## src/rtl/lzx_traffic_ctrl.sv

```systemverilog
// lzx_traffic_ctrl: sequencer for one traffic signal head.
// Cycles RED -> GREEN -> YELLOW -> RED with programmable phase lengths counted in
// en ticks. A pedestrian request may cut GREEN short once MIN_G ticks have passed.
// A lamp fault reported by the downstream checker forces a sticky all-stop LOCK
// that only rst clears.
//
// Ports:
//   clk        system clock, rising edge
//   rst        synchronous reset, active-high
//   en         timing tick enable
//   ped_req    pedestrian request (level or pulse)
//   fault_in   lamp fault flag from lzx_trafficlights
//   R, Y, G    registered lamp drives, exactly one high
//   state      00 RED, 01 GREEN, 10 YELLOW, 11 LOCK
//   remain     ticks left in the current phase minus 1
//   ped_ack    one-cycle pulse in the first RED cycle after a serviced request
//   fault_lock sticky fault indicator
module lzx_traffic_ctrl #(
    parameter int unsigned R_TIME = 16,
    parameter int unsigned G_TIME = 20,
    parameter int unsigned Y_TIME = 4,
    parameter int unsigned MIN_G  = 5,
    parameter int unsigned CNT_W  = 8
) (
    input  logic             clk,
    input  logic             rst,
    input  logic             en,
    input  logic             ped_req,
    input  logic             fault_in,
    output logic             R,
    output logic             Y,
    output logic             G,
    output logic [1:0]       state,
    output logic [CNT_W-1:0] remain,
    output logic             ped_ack,
    output logic             fault_lock
);

    typedef enum logic [1:0] {
        StRed    = 2'b00,
        StGreen  = 2'b01,
        StYellow = 2'b10,
        StLock   = 2'b11
    } state_e;

    localparam logic [CNT_W-1:0] RLoad = CNT_W'(R_TIME - 1);
    localparam logic [CNT_W-1:0] GLoad = CNT_W'(G_TIME - 1);
    localparam logic [CNT_W-1:0] YLoad = CNT_W'(Y_TIME - 1);
    // remain at or below this value means at least MIN_G GREEN ticks have elapsed
    // once the current tick is counted.
    localparam logic [CNT_W-1:0] GExit = CNT_W'(G_TIME - MIN_G);

    state_e           state_q, state_d;
    logic [CNT_W-1:0] remain_q, remain_d;
    logic             pend_q, pend_d;
    logic             ack_q, ack_d;
    logic             r_q, r_d, y_q, y_d, g_q, g_d;
    logic             lock_q, lock_d;
    logic             ped_eff;

    always_comb begin
        state_d  = state_q;
        remain_d = remain_q;
        pend_d   = pend_q;
        ack_d    = 1'b0;
        // A request arriving this cycle counts as pending for this cycle's decision.
        ped_eff  = pend_q | ped_req;

        if (fault_in || state_q == StLock) begin
            state_d  = StLock;
            remain_d = '0;
            pend_d   = 1'b0;
        end else begin
            pend_d = ped_eff;
            if (en) begin
                case (state_q)
                    StRed: begin
                        if (remain_q == '0) begin
                            state_d  = StGreen;
                            remain_d = GLoad;
                        end else begin
                            remain_d = remain_q - CNT_W'(1);
                        end
                    end
                    StGreen: begin
                        if (remain_q == '0 || (ped_eff && remain_q <= GExit)) begin
                            state_d  = StYellow;
                            remain_d = YLoad;
                        end else begin
                            remain_d = remain_q - CNT_W'(1);
                        end
                    end
                    StYellow: begin
                        if (remain_q == '0) begin
                            state_d  = StRed;
                            remain_d = RLoad;
                            ack_d    = ped_eff;
                            // A request on the clearing edge survives into the next cycle.
                            pend_d   = ped_req;
                        end else begin
                            remain_d = remain_q - CNT_W'(1);
                        end
                    end
                    default: ;
                endcase
            end
        end

        // Lamps decoded from the next state so they register alongside it.
        r_d    = (state_d == StRed) || (state_d == StLock);
        g_d    = (state_d == StGreen);
        y_d    = (state_d == StYellow);
        lock_d = (state_d == StLock);
    end

    always_ff @(posedge clk) begin
        if (rst) begin
            state_q  <= StRed;
            remain_q <= RLoad;
            pend_q   <= 1'b0;
            ack_q    <= 1'b0;
            r_q      <= 1'b1;
            y_q      <= 1'b0;
            g_q      <= 1'b0;
            lock_q   <= 1'b0;
        end else begin
            state_q  <= state_d;
            remain_q <= remain_d;
            pend_q   <= pend_d;
            ack_q    <= ack_d;
            r_q      <= r_d;
            y_q      <= y_d;
            g_q      <= g_d;
            lock_q   <= lock_d;
        end
    end

    assign R          = r_q;
    assign Y          = y_q;
    assign G          = g_q;
    assign state      = state_q;
    assign remain     = remain_q;
    assign ped_ack    = ack_q;
    assign fault_lock = lock_q;

endmodule

```

## config.mk

```make
export PLATFORM = asap7
export DESIGN_NAME = lzx_traffic_ctrl
export DESIGN_NICKNAME = d
export VERILOG_FILES = /design/src/rtl/lzx_traffic_ctrl.sv
export SDC_FILE = /design/constraint.sdc
export NUM_CORES = 1
export LEC_CHECK = 0
export BUFFER_PORTS_ARGS = -buffer_cell BUFx4_ASAP7_75t_R
export CAP_MARGIN = 10
export CORE_ASPECT_RATIO = 0.7
export CORE_MARGIN = 1
export CORE_UTILIZATION = 54
export CORNER = BC
export DETAILED_ROUTE_END_ITERATION = 10
export PLACE_DENSITY = 0.89
export SKIP_CTS_REPAIR_TIMING = 1
export SLEW_MARGIN = 20
export SYNTH_ARGS = -nofsm -noshare
export SYNTH_HDL_FRONTEND = slang
export SYNTH_SLANG_ARGS = --single-unit
```

## constraint.sdc

```tcl
# times in ps, capacitances in fF
create_clock -name clk -period 212 [get_ports clk]
set_input_delay 10.6 -clock clk [delete_from_list [all_inputs] [get_ports clk]]
set_output_delay 10.6 -clock clk [all_outputs]
set_load 3 [all_outputs]
```

==> results.md, run 1 <==
| Step | Quantity | Reported |
|---|---|---|
| synth | #FFs+latches synth | 16 |
| floorplan | Starting Density | 58.03% |
| synth | Mapped cell area | 12.44 um2 |
| critical path | Kind of end point of the critical path | register |
| placed design | HPWL after detailed placement | 180.3 um |
| critical path | Worst setup slack for register-to-register paths | 21 ps |
| timing | Worst clock skew | 2.305 ps |
| critical path | Critical path class | reg -> reg |
| grt | Global-route usage over all layers | 6.183% |
| critical path | Critical path endpoint | remain[2] |
| power | P_leak | 9.574 nW |
| finish | Layout cell share with drive strength beyond 1 | 39.52% |
| critical path | Number of cell instances on the worst register-to-register path | 5 |
| clock tree | H-tree level count | 1 |
| detailed routing | Via-to-Cell Ratio | 6.237 |
| finish | Nets@finish | 131 |
| timing | Setup TNS | 0 ps |
| timing | Slew Limit Headroom | 83.52% |
| synth | Post-synthesis cell type count | 29 |
| clock tree | Clock latency on the worst-skew pair | 32 ps |
| outcome | Outcome | finished clean |
| critical path | Start point of the critical path | remain[0] |
| critical path | CP Max Fanout | 8 |
| detailed routing | Final ANT Viol Nets | 0 |
| timing | Max-slew violation total from the final report | 0 |
| synth | Biggest area contributors in the synthesized netlist | DFFHQNx1_ASAP7_75t_R, NOR2x1_ASAP7_75t_R, INVx1_ASAP7_75t_R |
| floorplan | Num rows | 14 |
| floorplan | Core region area | 21.43 um2 |
| synth | Post-Syn Nets | 107 |
| timing | Tightest Pin Transition | 52.73 ps |
| synth | Commonest cells in the synthesized netlist | INVx1_ASAP7_75t_R, DFFHQNx1_ASAP7_75t_R, NOR2x1_ASAP7_75t_R |
| grt | M4 layer usage reported by global route | 3.700% |
| floorplan | Die Area | 46.52 um2 |
| clock tree | Clock Pin Slew Worst Setup and Hold Paths | 20 ps |
| detailed routing | Total DRC errors in the routed layout | 0 |
| synth | Synth Instances | 102 |
| detailed routing | Final wirelength | 219 um |
| finish | Filler cell count | 116 |
| grt | Via count of the first global-routing pass | 908 |
| timing | Peak Freq | 5.245 GHz |
| critical path | Endpoint of the lowest-slack register-to-register path | remain[2] |
| timing | RSZ-0062 raised after global routing | no |
| synth | Mean area per synthesized cell | 0.1219 um2 |
| critical path | Nature of the critical path startpoint | register |
| timing | Total of endpoints with negative setup slack in the final report | 0 |
| floorplan | Die boundary width | 7.735 um |
| timing | Count of endpoints failing hold in the final timing report | 0 |
| synth | Share of synthesized area occupied by flip-flops and latches | 37.51% |
| timing | Final worst path period share | 89.94% |
| worst hold path | Hold Crit Class | in -> reg |
| grt | Global-route wire length before repair | 368 um |
| placed design | Routability congestion estimate | 0.5466 |
| grt | Highest-utilization routing layer at the global route stage | M2 |
| clock tree | Maximum root-to-sink buffer count | 2 |
| grt | Grt M3 use | 11.78% |
| grt | M2 routing resource usage after global routing | 13.15% |
| clock tree | TritonCTS clock tree | done |
| placed design | Port bufs | 19 |
| power | Peak supply drop | 5655 uV |
| synth | Area share of the largest cell type after synthesis | 37.51% |
| detailed routing | Number of DRC markers after the initial detailed-route iteration | 37 |
| synth | Most common flop cell mapped by yosys | DFFHQNx1_ASAP7_75t_R |
| clock tree | CTS sink cnt | 16 |
| synth | Cell type with the largest total area after synthesis | DFFHQNx1_ASAP7_75t_R |
| grt | Grt total ovfl | 0 |
| power | Power Dens Cells | 15,880 nW/um2 |
| finish | Antenna fix cells | 0 |
| clock tree | Cts bufs inserted | 3 |
| synth | Yosys Warn Count | 1 |
| detailed routing | Post-DR wirelength/cell | 1.441 um |
| detailed routing | Via Count | 948 |
| finish | Layout overhead on the synthesized area | 22.62% |
| run | Maximum capacitance violations | 0 |
| clock tree | Root cell of the clock tree | BUFx2_ASAP7_75t_R |
| synth | Most repeated cell in the gate-level netlist after synthesis | INVx1_ASAP7_75t_R |
| critical path | Endpoint arrival time on the critical path | 214 ps |
| critical path | Critical Path RT | 235 ps |
| grt | Largest net degree at the start of global routing | 9 |
| timing | Post-layout min period | 190.7 ps |
| floorplan | Top Ports | 20 |
| floorplan | Die extent in y | 6.014 um |
| synth | Share of async-settable or async-resettable flops after synthesis | 0% |
| detailed routing | Initial DRT Pass Iterations | 2 |
| critical path | Reg-to-Reg Start | remain[0] |
| power | Overall Power | 242.2 uW |
-- how the worst min path moves through the flow --
stage / slack (ps) / cells past startpoint / from / end
CTS: -8 / 2 / rst / state[0]
finish: 4 / 3 / rst / state[0]
floorplan: 16 / 1 / ped_req / pend_q
global route: 4 / 3 / rst / state[0]
detailed placement: 28 / 2 / rst / state[0]
global placement: 28 / 2 / rst / state[0]
-- metal layers --
| layer | wire, um | vias up | share of wire [%] |
|---|---|---|---|
| M1 | - | 386 | - |
| M2 | 75 | 464 | 34 |
| M3 | 99 | 80 | 45 |
| M4 | 35 | 18 | 16 |
| M5 | 8 | 0 | 3.7 |
| M6 | 0 | 0 | 0 |
| M7 | 0 | - | 0 |
-- cell type report --
type	instances	area, um2	share of cell area [%]
well taps	28	0.8165	5.354
repair buffers	23	2.260	14.82
flip-flops and latches	16	4.666	30.59
multi-input cells	62	6.401	41.97
inverters	20	0.8894	5.832
clock buffers	3	0.2187	1.434
-- critical path, stage by stage (launching register included) --
cell	delay, ps
DFFHQNx1_ASAP7_75t_R	47
AND4x1_ASAP7_75t_R	31
OA31x2_ASAP7_75t_R	28
OA21x2_ASAP7_75t_R	20
OR5x1_ASAP7_75t_R	39
NAND3x1_ASAP7_75t_R	15
-- where the power goes --
part	leakage (nW)	switching, mW	total (mW)	internal [mW]
registers	2.50	0.00773	0.128	0.121
logic	6.95	0.0305	0.0607	0.0302
clock network	0.130	0.0338	0.0531	0.0193
-- flip-flops by register name, summed over array words and instances (netlist names) --
register	cells
fault_lock	1
state	2
R	1
G	1
ped_ack	1
remain	8
pend_q	1
Y	1
-- placed cells by master, fill, tap and decap left out --
| cell type | n |
|---|---|
| OA21x2_ASAP7_75t_R | 6 |
| OA31x2_ASAP7_75t_R | 1 |
| AND5x1_ASAP7_75t_R | 1 |
| AO21x1_ASAP7_75t_R | 5 |
| NAND3x1_ASAP7_75t_R | 1 |
| AND2x2_ASAP7_75t_R | 4 |
| OR5x1_ASAP7_75t_R | 2 |
| BUFx2_ASAP7_75t_R | 5 |
| OA211x2_ASAP7_75t_R | 2 |
| BUFx4_ASAP7_75t_R | 19 |
| NOR2x2_ASAP7_75t_R | 1 |
| OR2x4_ASAP7_75t_R | 1 |
| OA22x2_ASAP7_75t_R | 1 |
| AO221x1_ASAP7_75t_R | 1 |
| OR3x1_ASAP7_75t_R | 3 |
| OR4x1_ASAP7_75t_R | 1 |
| INVx1_ASAP7_75t_R | 19 |
| DFFHQNx1_ASAP7_75t_R | 16 |
| NAND2x1_ASAP7_75t_R | 3 |
| OR2x2_ASAP7_75t_R | 2 |
| INVx2_ASAP7_75t_R | 1 |
| NOR2x1_ASAP7_75t_R | 10 |
| OAI21x1_ASAP7_75t_R | 1 |
| AND4x2_ASAP7_75t_R | 3 |
| AND3x1_ASAP7_75t_R | 7 |
| AND4x1_ASAP7_75t_R | 1 |
| BUFx3_ASAP7_75t_R | 2 |
| AO221x2_ASAP7_75t_R | 1 |
| AOI21x1_ASAP7_75t_R | 4 |
-- per-stage QoR --
stage / setup slack (ps) / util, % / instances / hold slack (ps) / area, um2
3_5_place_dp: 20.13 / 69.46 / 147 / 28.17 / 14.89
5_1_grt: 17.66 / 71.16 / 152 / 4.176 / 15.25
4_1_cts: 23.52 / 70.48 / 150 / -7.811 / 15.10
6_report: 21.33 / 71.16 / 152 / 3.865 / 15.25
2_1_floorplan: 32.25 / - / 102 / 16.17 / 12.44
3_3_place_gp: 22.98 / 69.46 / 147 / 27.80 / 14.89
-- cells by family after synthesis --
family          Yosys count  share of synthesized area (%)
buf+inv                  24                          11.02
compound gates           22                          20.40
simple gates             40                          31.07
flops                    16                          37.51
No activity file was read; power rests on OpenSTA's default activity.
==> run 2, diff against run 1 <==
--- a/config.mk
+++ b/config.mk
@@ -7,14 +7,12 @@
 export LEC_CHECK = 0
 export BUFFER_PORTS_ARGS = -buffer_cell BUFx4_ASAP7_75t_R
 export CAP_MARGIN = 10
-export CORE_ASPECT_RATIO = 0.7
 export CORE_MARGIN = 1
-export CORE_UTILIZATION = 54
+export CORE_UTILIZATION = 58
 export CORNER = BC
 export DETAILED_ROUTE_END_ITERATION = 10
-export PLACE_DENSITY = 0.89
+export PLACE_DENSITY = 0.94
 export SKIP_CTS_REPAIR_TIMING = 1
-export SLEW_MARGIN = 20
 export SYNTH_ARGS = -nofsm -noshare
 export SYNTH_HDL_FRONTEND = slang
 export SYNTH_SLANG_ARGS = --single-unit
==> constraint.sdc (replaced) <==
# times in ps, capacitances in fF
create_clock -name clk -period 240 [get_ports clk]
set_input_delay 12 -clock clk [delete_from_list [all_inputs] [get_ports clk]]
set_output_delay 12 -clock clk [all_outputs]
set_load 3 [all_outputs]
==> results.md, run 2 (synthesis gave the netlist of run 1 again) <==
| Step | Quantity | Reported | Delta |
|---|---|---|---|
| outcome | Outcome | finished clean |  |
| placed design | Routability congestion estimate | 0.5314 | -2.8% |
| finish | Antenna fix cells | 0 | unchanged |
| grt | Global-route wire length before repair | 388 um | +5.4% |
| timing | Setup TNS | 0 ps | unchanged |
| critical path | Slowest stage delay, CP | 50 ps | +3 ps |
| critical path | Slowest stage cell, crit path | DFFHQNx1_ASAP7_75t_R |  |
| grt | Grt total ovfl | 0 | unchanged |
| detailed routing | Initial DRT Pass Iterations | 2 | unchanged |
| floorplan | Top Ports | 20 | unchanged |
| clock tree | H-tree level count | 1 | unchanged |
| power | Combinational group share of total power | 23.5% | -1.6 points |
| clock tree | Clock Pin Slew Worst Setup and Hold Paths | 21 ps | +2 ps |
| finish | Nets@finish | 129 | -1.5% |
| detailed routing | Number of DRC markers after the initial detailed-route iteration | 51 | +38% |
| floorplan | Starting Density | 62.72% | +4.7 points |
| power | Peak supply drop | 5803 uV | +2.6% |
| floorplan | Die extent in y | 6.630 um | +10% |
| detailed routing | Total DRC errors in the routed layout | 0 | unchanged |
| finish | Filler cell count | 86 | -26% |
| placed design | Post-detailed-placement cell area | 14.83 um2 | -0.39% |
| critical path | CP Max Fanout | 8 | unchanged |
| finish | Max reg flops | 8 | unchanged |
| power | Overall Power | 226.4 uW | -6.5% |
| clock tree | Cts bufs inserted | 3 | unchanged |
| placed design | HPWL after detailed placement | 178.4 um | -1.1% |
| finish | Layout overhead on the synthesized area | 23.09% |  |
| detailed routing | Via-to-Cell Ratio | 6.019 | -3.5% |
| detailed routing | Via Count | 933 | -1.6% |
| finish | Area occupied by registers | 4.666 um2 | unchanged |
| finish | Final core utilization | 77.21% | +6.0 points |
| grt | Via count of the first global-routing pass | 917 | +0.99% |
| clock tree | Root cell of the clock tree | BUFx2_ASAP7_75t_R |  |
| critical path | Critical Path RT | 267 ps | +32 ps |
| grt | Global-route usage over all layers | 7.081% | +0.90 points |
| floorplan | Num rows | 16 | +2 |
| floorplan | Core region area | 19.83 um2 | -7.5% |
| timing | Total of endpoints with negative setup slack in the final report | 0 | unchanged |
| critical path | Worst setup slack for register-to-register paths | 46 ps | +25 ps |
| clock tree | CTS sink cnt | 16 | unchanged |
| timing | Post-layout min period | 193.7 ps | +3.034 ps |
| critical path | Reg-to-Reg Start | remain[0] |  |
| power | Power Dens Cells | 14,790 nW/um2 | -6.9% |
| power | P_leak | 9.442 nW | -1.4% |
| timing | Minimum hold slack | 4.037 ps | +0.1727 ps |
| finish | Area used by multi-input combinational logic | 6.401 um2 | unchanged |
| finish | Area of all placed cells without fillers | 15.31 um2 | +0.38% |
| critical path | Critical path, cell by cell | AND4x1 > OA31x2 > AND3x1 > OR2x2 > AO221x2 |  |
| grt | M2 routing resource usage after global routing | 14.60% | +1.4 points |
| critical path | Number of cell instances on the worst register-to-register path | 5 | unchanged |
| grt | Grt M3 use | 14.30% | +2.5 points |
| critical path | Endpoint arrival time on the critical path | 221 ps | +7 ps |
| critical path | Critical path class | reg -> reg |  |
| timing | Final worst path period share | 80.71% | -9.2 points |
| timing | Count of endpoints failing hold in the final timing report | 0 | unchanged |
| power | Net switching power of the design | 66.88 uW | -7.1% |
| grt | M4 layer usage reported by global route | 2.843% | -0.86 points |
| placed design | Port bufs | 19 | unchanged |
| power | Switching part of the total power | 29.54% | -0.19 points |
| timing | Max-slew violation total from the final report | 0 | unchanged |
| critical path | Endpoint of the lowest-slack register-to-register path | remain[0] |  |
| timing | Peak Freq | 5.162 GHz | -1.6% |
| timing | Tightest Pin Transition | 54.88 ps | +2.149 ps |
| power | Internal Dissipation | 159.5 uW | -6.3% |
| worst hold path | Hold Crit Class | in -> reg |  |
| run | Maximum capacitance violations | 0 | unchanged |
| power | Proportion of power drawn by flip-flops and latches | 50.2% | -2.8 points |
| critical path | Start point of the critical path | remain[0] |  |
| power | Clock network power share | 26.4% | +4.5 points |
| timing | Worst clock skew | 2.818 ps | +0.5122 ps |
| grt | Largest net degree at the start of global routing | 10 | +1 |
| critical path | Kind of end point of the critical path | register |  |
| floorplan | Die Area | 43.96 um2 | -5.5% |
| grt | Highest-utilization routing layer at the global route stage | M2 |  |
| clock tree | TritonCTS clock tree | done |  |
| clock tree | Maximum root-to-sink buffer count | 2 | unchanged |
| detailed routing | Final ANT Viol Nets | 0 | unchanged |
| finish | Layout cell share with drive strength beyond 1 | 39.02% | -0.49 points |
| floorplan | Die boundary width | 6.630 um | -14% |
| critical path | Critical path endpoint | remain[0] |  |
| critical path | Nature of the critical path startpoint | register |  |
| detailed routing | Post-DR wirelength/cell | 1.477 um | +2.5% |
| detailed routing | Final wirelength | 229 um | +4.6% |
| finish | Top library cells by usage in the layout, fill and taps aside | INVx1_ASAP7_75t_R, BUFx4_ASAP7_75t_R, DFFHQNx1_ASAP7_75t_R, NOR2x1_ASAP7_75t_R, AND3x1_ASAP7_75t_R |  |
| timing | Slew Limit Headroom | 82.85% | -0.67 points |
| timing | RSZ-0062 raised after global routing | no |  |
| clock tree | Clock latency on the worst-skew pair | 33 ps | about the same |
## run 2: changes by cell type in the layout (fill, tap and decap cells not counted), sizes merged
| cell | before | now |
|---|---|---|
| BUF | 26 | 25 |
## run 2: final cells by class
type | instances | area share [%]
repair buffers | 21 | 13.62
clock buffers | 4 | 2.190
flip-flops and latches | 16 | 30.48
inverters | 20 | 5.810
multi-input cells | 62 | 41.81
well taps | 32 | 6.095
## run 2: worst min-delay path by stage
stage / end / slack, ps / cells after the start / startpoint
3_5_place_dp: state[0] / 30 / 2 / rst
5_1_grt: state[0] / 5 / 3 / rst
3_3_place_gp: state[0] / 29 / 2 / rst
6_report: state[0] / 4 / 3 / rst
4_1_cts: state[0] / -7 / 2 / rst
2_1_floorplan: pend_q / 18 / 1 / ped_req
## run 2: power groups by stage
| stage | Sequential (mW) | Combinational [mW] | Clock (mW) |
|---|---|---|---|
| global route | 0.114 | 0.0551 | 0.0632 |
| floorplan | 0.115 | 0.0395 | 0 |
| detailed placement | 0.117 | 0.0521 | 0 |
| CTS | 0.114 | 0.0524 | 0.0599 |
| global placement | 0.117 | 0.0516 | 0 |
| finish | 0.114 | 0.0531 | 0.0597 |
## run 2: critical path: cells and delay by family, from the launching register on
family	cells	cell delay (ps)
flops	1	50
simple gates	3	84
compound gates	2	52
## run 2: metal layers
| layer | vias to the layer above | routed length, um |
|---|---|---|
| M6 | 0 | 0 |
| M5 | 0 | 11 |
| M7 | - | 0 |
| M3 | 60 | 111 |
| M2 | 475 | 79 |
| M4 | 15 | 26 |
| M1 | 383 | - |
## run 2: stage by stage
step           instances  worst slack [ps]
5_1_grt              155             42.27
3_3_place_gp         149             50.74
4_1_cts              153             47.95
3_5_place_dp         149             46.96
2_1_floorplan        102             60.25
6_report             155             46.29
==> run 3, diff against run 2 <==
--- a/config.mk
+++ b/config.mk
@@ -7,11 +7,12 @@
 export LEC_CHECK = 0
 export BUFFER_PORTS_ARGS = -buffer_cell BUFx4_ASAP7_75t_R
 export CAP_MARGIN = 10
+export CORE_ASPECT_RATIO = 0.7
 export CORE_MARGIN = 1
-export CORE_UTILIZATION = 58
+export CORE_UTILIZATION = 48
 export CORNER = BC
 export DETAILED_ROUTE_END_ITERATION = 10
-export PLACE_DENSITY = 0.94
+export PLACE_DENSITY = 0.84
 export SKIP_CTS_REPAIR_TIMING = 1
 export SYNTH_ARGS = -nofsm -noshare
 export SYNTH_HDL_FRONTEND = slang
==> constraint.sdc (replaced) <==
# times in ps, capacitances in fF
create_clock -name clk -period 170 [get_ports clk]
set_input_delay 8.5 -clock clk [delete_from_list [all_inputs] [get_ports clk]]
set_output_delay 8.5 -clock clk [all_outputs]
set_load 3 [all_outputs]
==> results.md, run 3 (synthesis gave the netlist of run 1 again) <==
| Step | Quantity | Reported | Delta |
|---|---|---|---|
| clock tree | H-tree level count | 1 | unchanged |
| floorplan | Top Ports | 20 | unchanged |
| finish | Layout overhead on the synthesized area | 30.83% |  |
| timing | Peak Freq | 5.983 GHz | +16% |
| clock tree | Clock latency on the worst-skew pair | 31 ps | about the same |
| placed design | Port bufs | 19 | unchanged |
| detailed routing | Post-DR wirelength/cell | 1.376 um | -6.9% |
| detailed routing | Final ANT Viol Nets | 0 | unchanged |
| detailed routing | Number of DRC markers after the initial detailed-route iteration | 16 | -69% |
| clock tree | Maximum root-to-sink buffer count | 2 | unchanged |
| finish | Area of all placed cells without fillers | 16.27 um2 | +6.3% |
| placed design | Post-detailed-placement cell area | 15.91 um2 | +7.3% |
| detailed routing | Via Count | 958 | +2.7% |
| timing | Max-slew violation total from the final report | 0 | unchanged |
| power | P_leak | 10.71 nW | +13% |
| critical path | Critical path class | reg -> reg |  |
| timing | Total of endpoints with negative setup slack in the final report | 0 | unchanged |
| clock tree | TritonCTS clock tree | done |  |
| finish | Top library cells by usage in the layout, fill and taps aside | INVx1_ASAP7_75t_R, BUFx4_ASAP7_75t_R, DFFHQNx1_ASAP7_75t_R, BUFx3_ASAP7_75t_R, NOR2x1_ASAP7_75t_R |  |
| critical path | Slowest stage cell, crit path | DFFHQNx1_ASAP7_75t_R |  |
| timing | Post-layout min period | 167.1 ps | -26.58 ps |
| placed design | Routability congestion estimate | 0.4707 | -11% |
| critical path | Nature of the critical path startpoint | register |  |
| finish | Max reg flops | 8 | unchanged |
| critical path | Slowest stage delay, CP | 42 ps | -8 ps |
| floorplan | Starting Density | 50.78% | -12 points |
| grt | Via count of the first global-routing pass | 890 | -2.9% |
| timing | Worst clock skew | 2.023 ps | -0.7942 ps |
| detailed routing | Initial DRT Pass Iterations | 3 | +1 |
| finish | Final cell count without fillers | 165 | +6.5% |
| floorplan | Core region area | 24.49 um2 | +24% |
| clock tree | Root cell of the clock tree | BUFx2_ASAP7_75t_R |  |
| critical path | WP buf/inv | 0 | unchanged |
| clock tree | Cts bufs inserted | 3 | unchanged |
| power | Power Dens Cells | 19,010 nW/um2 | +29% |
| clock tree | CTS sink cnt | 16 | unchanged |
| critical path | CP Max Fanout | 5 | -3 |
| timing | Slew Limit Headroom | 85.52% | +2.7 points |
| floorplan | Die Area | 50.58 um2 | +15% |
| timing | Count of endpoints failing hold in the final timing report | 0 | unchanged |
| grt | Largest net degree at the start of global routing | 9 | -1 |
| timing | Final worst path period share | 98.31% | +18 points |
| finish | Nets@finish | 142 | +10% |
| floorplan | Die boundary width | 8.083 um | +22% |
| detailed routing | Via-to-Cell Ratio | 5.806 | -3.5% |
| grt | Global-route wire length before repair | 375 um | -3.4% |
| power | Overall Power | 309.4 uW | +37% |
| critical path | Cell family contributing the most delay on the critical path | simple AND/OR/NAND/NOR gates |  |
| floorplan | Num rows | 15 | -1 |
| timing | Tightest Pin Transition | 46.34 ps | -8.542 ps |
| timing | Minimum hold slack | 1.389 ps | -2.649 ps |
| power | Peak supply drop | 3271 uV | -44% |
| run | Maximum capacitance violations | 0 | unchanged |
| detailed routing | Final wirelength | 227 um | -0.87% |
| critical path | Kind of end point of the critical path | register |  |
| floorplan | Die extent in y | 6.258 um | -5.6% |
| finish | Antenna fix cells | 0 | unchanged |
| critical path | Critical path, cell by cell | AND4x2 > OA31x2 > AND3x1 > OR2x2 > AO221x2 |  |
| worst hold path | Hold Crit Class | in -> reg |  |
| outcome | Outcome | finished clean |  |
| placed design | HPWL after detailed placement | 191.5 um | +7.3% |
| placed design | Dpl cells | 160 | +7.4% |
| finish | Layout cell share with drive strength beyond 1 | 44.44% | +5.4 points |
| timing | RSZ-0062 raised after global routing | no |  |
| grt | Global-route usage over all layers | 6.055% | -1.0 points |
| critical path | Endpoint arrival time on the critical path | 191 ps | -30 ps |
| clock tree | Clock Pin Slew Worst Setup and Hold Paths | 19 ps | -3 ps |
| grt | Grt total ovfl | 0 | unchanged |
| critical path | Critical Path RT | 194 ps | -73 ps |
| detailed routing | Total DRC errors in the routed layout | 0 | unchanged |
## run 3: final cells by class
| cell class | instances | area [um2] |
|---|---|---|
| multi-input combinational | 62 | 6.401 |
| fill | 142 | 8.223 |
| sequential | 16 | 4.666 |
| timing repair buffer | 34 | 3.222 |
| clock buffer | 3 | 0.2187 |
| tap | 30 | 0.8748 |
| inverter | 20 | 0.8894 |
## run 3: path summary, 6_finish.rpt
check | startpoint | to | slack, ps | cells after the start
setup / recovery | remain[6] | remain[0] | 3 | 5
hold reg to reg | pend_q | pend_q | 53 | 2
setup reg to reg | remain[6] | remain[0] | 3 | 5
hold / removal | rst | state[0] | 1 | 3
## run 3: tightest hold or removal path, delay by kind of cell
family	cells	cell delay, ps
buffers and inverters	2	30
AO/OA/AOI/OAI	1	7
## run 3: per-layer routing
| metal | wire length (um) | up-vias | track usage [%] |
|---|---|---|---|
| M3 | 98 | 58 | 11.07 |
| M2 | 94 | 475 | 13.14 |
| M1 | - | 408 | - |
| M5 | 10 | 0 | 2.193 |
| M6 | 0 | 0 | 0 |
| M4 | 24 | 17 | 3.239 |
| M7 | 0 | - | 0 |
## run 3: power by group
group	total, mW	switching [mW]	internal, mW
combinational	0.0878	0.0434	0.0444
sequential	0.157	0.00611	0.151
clock	0.0648	0.0408	0.0240
## run 3: stage by stage
stage	util [%]	setup WS [ps]	TNS, ps
3_5_place_dp	64.94	2.375	0
4_1_cts	65.83	4.727	0
6_report	66.43	2.872	0
5_1_grt	66.43	0.3755	0
3_3_place_gp	64.94	3.633	0
2_1_floorplan	-	-9.186	-18.15
